<file path="config.mk">
export PLATFORM = ihp-sg13g2
export DESIGN_NAME = adder_accumulator
export DESIGN_NICKNAME = d
export VERILOG_FILES = /design/src/rtl/adder_accumulator_pkg.sv /design/src/rtl/acc_add_core.sv /design/src/rtl/adder_accumulator.sv
export SDC_FILE = /design/constraint.sdc
export NUM_CORES = 1
export LEC_CHECK = 0
export BUFFER_PORTS_ARGS = -buffer_cell sg13g2_buf_4
export CORE_MARGIN = 20
export CORE_UTILIZATION = 35
export CTS_BUF_LIST = sg13g2_buf_8
export CTS_CLUSTER_DIAMETER = 50
export CTS_CLUSTER_SIZE = 4
export DETAILED_ROUTE_END_ITERATION = 6
export GPL_ROUTABILITY_DRIVEN = 0
export PLACE_DENSITY = 0.59
export SKIP_LAST_GASP = 1
export SLEW_MARGIN = 20
export SYNTH_ARGS = -nofsm -noshare
export SYNTH_HDL_FRONTEND = slang
export SYNTH_SLANG_ARGS = --single-unit
export TNS_END_PERCENT = 5
</file>
<file path="constraint.sdc">
create_clock -name clk -period 1.7 [get_ports clk]
set_input_delay 0.425 -clock clk [delete_from_list [all_inputs] [get_ports clk]]
set_output_delay 0.425 -clock clk [all_outputs]
set_load 0.05 [all_outputs]
</file>
<file path="src/rtl/adder_accumulator_pkg.sv">
// rtl/adder_accumulator_pkg.sv - shared types, default sizes and saturating counter helper
package adder_accumulator_pkg;

    typedef enum logic [1:0] {
        IDLE  = 2'd0,
        ACCUM = 2'd1,
        HOLD  = 2'd2
    } state_t;

    localparam int DEFAULT_WIDTH = 4;
    localparam int DEFAULT_CNT_W = 4;

    // Increment that sticks at the all-ones value of a width-bit counter.
    function automatic logic [31:0] sat_inc(input logic [31:0] value, input int unsigned width);
        logic [31:0] max_val;
        max_val = (32'd1 << width) - 32'd1;
        if (value >= max_val) begin
            return max_val;
        end
        return value + 32'd1;
    endfunction

endpackage

</file>
<file path="src/rtl/acc_add_core.sv">
// rtl/acc_add_core.sv - combinational WIDTH-bit adder with carry out
module acc_add_core #(
    parameter int WIDTH = 4
) (
    input  logic [WIDTH-1:0] a,
    input  logic [WIDTH-1:0] b,
    output logic [WIDTH-1:0] sum,
    output logic             carry_out
);

    assign {carry_out, sum} = {1'b0, a} + {1'b0, b};

endmodule

</file>
<file path="src/rtl/adder_accumulator.sv">
// rtl/adder_accumulator.sv - packet accumulator with held result word; ADDER_ACCUMULATOR_SAT_EN selects saturating sum
module adder_accumulator
    import adder_accumulator_pkg::*;
#(
    parameter int WIDTH = DEFAULT_WIDTH,
    parameter int CNT_W = DEFAULT_CNT_W
) (
    input  logic             clk,
    input  logic             rst_n,
    input  logic             in_valid,
    output logic             in_ready,
    input  logic [WIDTH-1:0] in_data,
    input  logic             in_last,
    output logic             out_valid,
    input  logic             out_ready,
    output logic [WIDTH-1:0] out_sum,
    output logic [CNT_W-1:0] out_carries,
    output logic [CNT_W-1:0] out_count
);

    state_t           state;
    logic [WIDTH-1:0] acc;
    logic [CNT_W-1:0] carries;
    logic [CNT_W-1:0] count;
    logic [WIDTH-1:0] add_sum;
    logic             add_carry;
    logic [WIDTH-1:0] next_acc;
    logic             beat_accept;

    acc_add_core #(.WIDTH(WIDTH)) u_add_core (
        .a         (acc),
        .b         (in_data),
        .sum       (add_sum),
        .carry_out (add_carry)
    );

`ifdef ADDER_ACCUMULATOR_SAT_EN
    assign next_acc = add_carry ? {WIDTH{1'b1}} : add_sum;
`else
    assign next_acc = add_sum;
`endif

    assign in_ready    = (state != HOLD);
    assign out_valid   = (state == HOLD);
    assign beat_accept = in_valid && in_ready;
    assign out_sum     = acc;
    assign out_carries = carries;
    assign out_count   = count;

    always_ff @(posedge clk or negedge rst_n) begin
        if (!rst_n) begin
            state   <= IDLE;
            acc     <= '0;
            carries <= '0;
            count   <= '0;
        end else begin
            case (state)
                IDLE, ACCUM: begin
                    if (beat_accept) begin
                        acc   <= next_acc;
                        count <= CNT_W'(sat_inc(32'(count), CNT_W));
                        if (add_carry) begin
                            carries <= CNT_W'(sat_inc(32'(carries), CNT_W));
                        end
                        state <= in_last ? HOLD : ACCUM;
                    end
                end
                HOLD: begin
                    // Clearing here means the next packet always starts from zero.
                    if (out_ready) begin
                        acc     <= '0;
                        carries <= '0;
                        count   <= '0;
                        state   <= IDLE;
                    end
                end
                default: state <= IDLE;
            endcase
        end
    end

endmodule

</file>
==> impl_metrics.json <==
{
  "status": "finished, final reports clean",
  "worstSkewPairLatency_ns": 0.12,
  "dr_wl_metal3_um": 1440,
  "rows": 16,
  "synthTopCellsByArea": "dfrbpq_1 45%, nand3_1 7.1%, nand2_1 6.7%, o21ai_1 5.9%, a21oi_1 3.6%",
  "clock_power_share": 0.139,
  "area_growth_pct": 25.0,
  "switching_share": 0.347,
  "yosysTopAreaCell": "dfrbpq_1",
  "max_slew_margin": 0.903,
  "drv_fanout": 0,
  "synth.top_cell.area_share": 0.450,
  "start_util": 0.384,
  "die_w_um": 106,
  "synthCells": 104,
  "hold_violations": 0,
  "drt-initial-drc-count": 31,
  "cts.sinks": 14,
  "clock_skew_ns": 0.000672,
  "via_count": 803,
  "seq_area_frac_synth": 0.450,
  "timing.setup.tns_ns": 0,
  "track_usage": 0.0386,
  "critPathBufInv": 2,
  "htree_levels": 1,
  "nWellTaps": 0,
  "ys_seq_elements": 14,
  "p_comb_frac": 0.385,
  "hpwl_um": 2400,
  "drive_gt1_frac": 0.217,
  "cp.required_ns": 1.27,
  "ioPinCount": 23,
  "ys_types": 26,
  "path_max_fanout": 8,
  "critPathArrivalTime_ns": 0.80,
  "syn-num-nets": 113,
  "max_freq_mhz": 818,
  "finalSetupViolCount": 0,
  "fillCellCount": 244,
  "drt-total-wl_um": 2950,
  "fin_nets": 140,
  "critPathLaunchType": "register",
  "cts_setup_buffers": 0,
  "maxCapViolCount": 0,
  "final.min_clock_period_ns": 1.22,
  "grt_max_degree": 9,
  "cts_buffer_depth": 2,
  "syn_avg_cell_area_um2": 14.7,
  "criticalPathCategory": "register to output port",
  "powerDensity_nw_per_um2": 757,
  "synthesis.area_um2": 1530,
  "crit_chain": "nor2b_1 > inv_1 > buf_4",
  "seq_power_share": 0.476,
  "grt_overflow": 0,
  "slowest_stage": "dfrbpq_1",
  "vias_per_cell": 6.22,
  "grt_pass1_vias": 833,
  "numPortBuffers": 22,
  "p_sw_uw": 501,
  "cts_hold_buf": 0,
  "crit_family": "flip-flops",
  "internal_power_uw": 941,
  "dieArea_um2": 11200,
  "avgRoutedWirePerCell_um": 22.9,
  "hold_path.class": "register to register",
  "final_util": 0.479,
  "die_y_um": 106,
  "dr_wl_metal4_um": 42,
  "drc": 0,
  "route.antenna.remaining_nets": 0,
  "path_clk_slew_ns": 0.03,
  "wl_metal2_um": 1470,
  "cts_tree": "done",
  "tightest_slew_ns": 0.242,
  "firstDrtPassIters": 4,
  "cp-end-kind": "output port",
  "mostFrequentLayoutCell": "buf_4",
  "diodes": 0,
  "drv_slew": 0,
  "root_buffer": "buf_8",
  "ir_drop_v": 0.00368,
  "cp_slowest_stage_delay_ns": 0.26,
  "final_cell_mix": "22 x buf_4, 14 x nand2_1, 14 x dfrbpq_1",
  "cts_buffers": 3,
  "fin_crit_sh": 0.719,
  "p_leak_uw": 0.140,
  "rsz0062_at_grt": "false",
  "antenna_found_initial": 0,
  "coreArea_um2": 3980,
  "grt_pass1_wl_um": 4890,
  "ys_warn_count": 1,
  "power_uw": 1440,
  "cts_resized": 0
}
[worst reg2reg max path, stage delays in order, from the launching register on]
cell and delay, ns:
dfrbpq_1 0.25, a21o_1 0.17, nand3_1 0.17, nand4_1 0.15, nand3_1 0.11, a22oi_1 0.08
[stage by stage]
step / worst slack, ns / instances / hold slack, ns / area [um2]
3_5_place_dp: 0.452 / 126 / 0.310 / 1840
2_1_floorplan: 0.275 / 104 / 0.289 / 1530
4_1_cts: 0.456 / 129 / 0.318 / 1910
6_report: 0.478 / 129 / 0.316 / 1910
5_1_grt: 0.387 / 129 / 0.343 / 1910
3_3_place_gp: 0.464 / 126 / 0.311 / 1840
[kinds of logic after synthesis]
logic type / count (synthesis) / share of synthesized area
flops: 14 / 0.450
mux: 1 / 0.0119
compound gates: 25 / 0.168
buf+inv: 10 / 0.0440
simple gates: 51 / 0.298
xor+xnor: 3 / 0.0285
[path summary, 6_finish.rpt]
path / slack, ns / from / cells after the start / endpoint
max reg2reg: 0.65 / out_sum[0] / 5 / out_carries[3]
min: 0.32 / out_carries[1] / 2 / out_carries[1]
min reg2reg: 0.32 / out_carries[1] / 2 / out_carries[1]
max in group asynchronous: 0.90 / rst_n / 2 / out_sum[2]
max: 0.48 / state[1] / 3 / in_ready
min in group asynchronous: 0.50 / rst_n / 1 / out_sum[1]
[state kept, by name, indices dropped and copies added (netlist names)]
name and cells:
out_carries 4, out_count 4, out_sum 4, state 2
[Yosys cell counts (all sizes together)]
cell	instances
and2	5
mux2	1
a21o	3
nand4	2
a221oi	2
a21oi	6
nand2b	3
or2	2
and4	1
buf	2
and3	1
nor2b	3
inv	8
nor2	5
nand3	12
nand3b	1
a22oi	4
dfrbpq	14
nor3	2
xnor2	3
nand2	14
o21ai	10
[area by class of cell]
type | instances | area (um2) | area share
Sequential cell | 14 | 686 | 0.360
Timing Repair Buffer | 24 | 334 | 0.175
Inverter | 8 | 43.5 | 0.0228
Clock buffer | 3 | 70.8 | 0.0371
Multi-Input combinational cell | 80 | 773 | 0.405
[power groups by stage]
| stage | registers (uW) | clock network, uW | logic (uW) |
|---|---|---|---|
| after floorplan | 841 | 0 | 201 |
| after global placement | 691 | 0 | 557 |
| after detailed placement | 693 | 0 | 558 |
| after CTS | 689 | 204 | 560 |
| after global routing | 705 | 212 | 603 |
| final | 687 | 200 | 556 |
[layer usage]
| metal | part of all wire | GRT usage | up-vias |
|---|---|---|---|
| Metal1 | - | - | 425 |
| Metal2 | 0.50 | 0.0919 | 363 |
| Metal5 | 0 | 0 | - |
| Metal3 | 0.49 | 0.0658 | 15 |
| Metal4 | 0.014 | 0 | 0 |
Power figures use the tool's default switching activity.
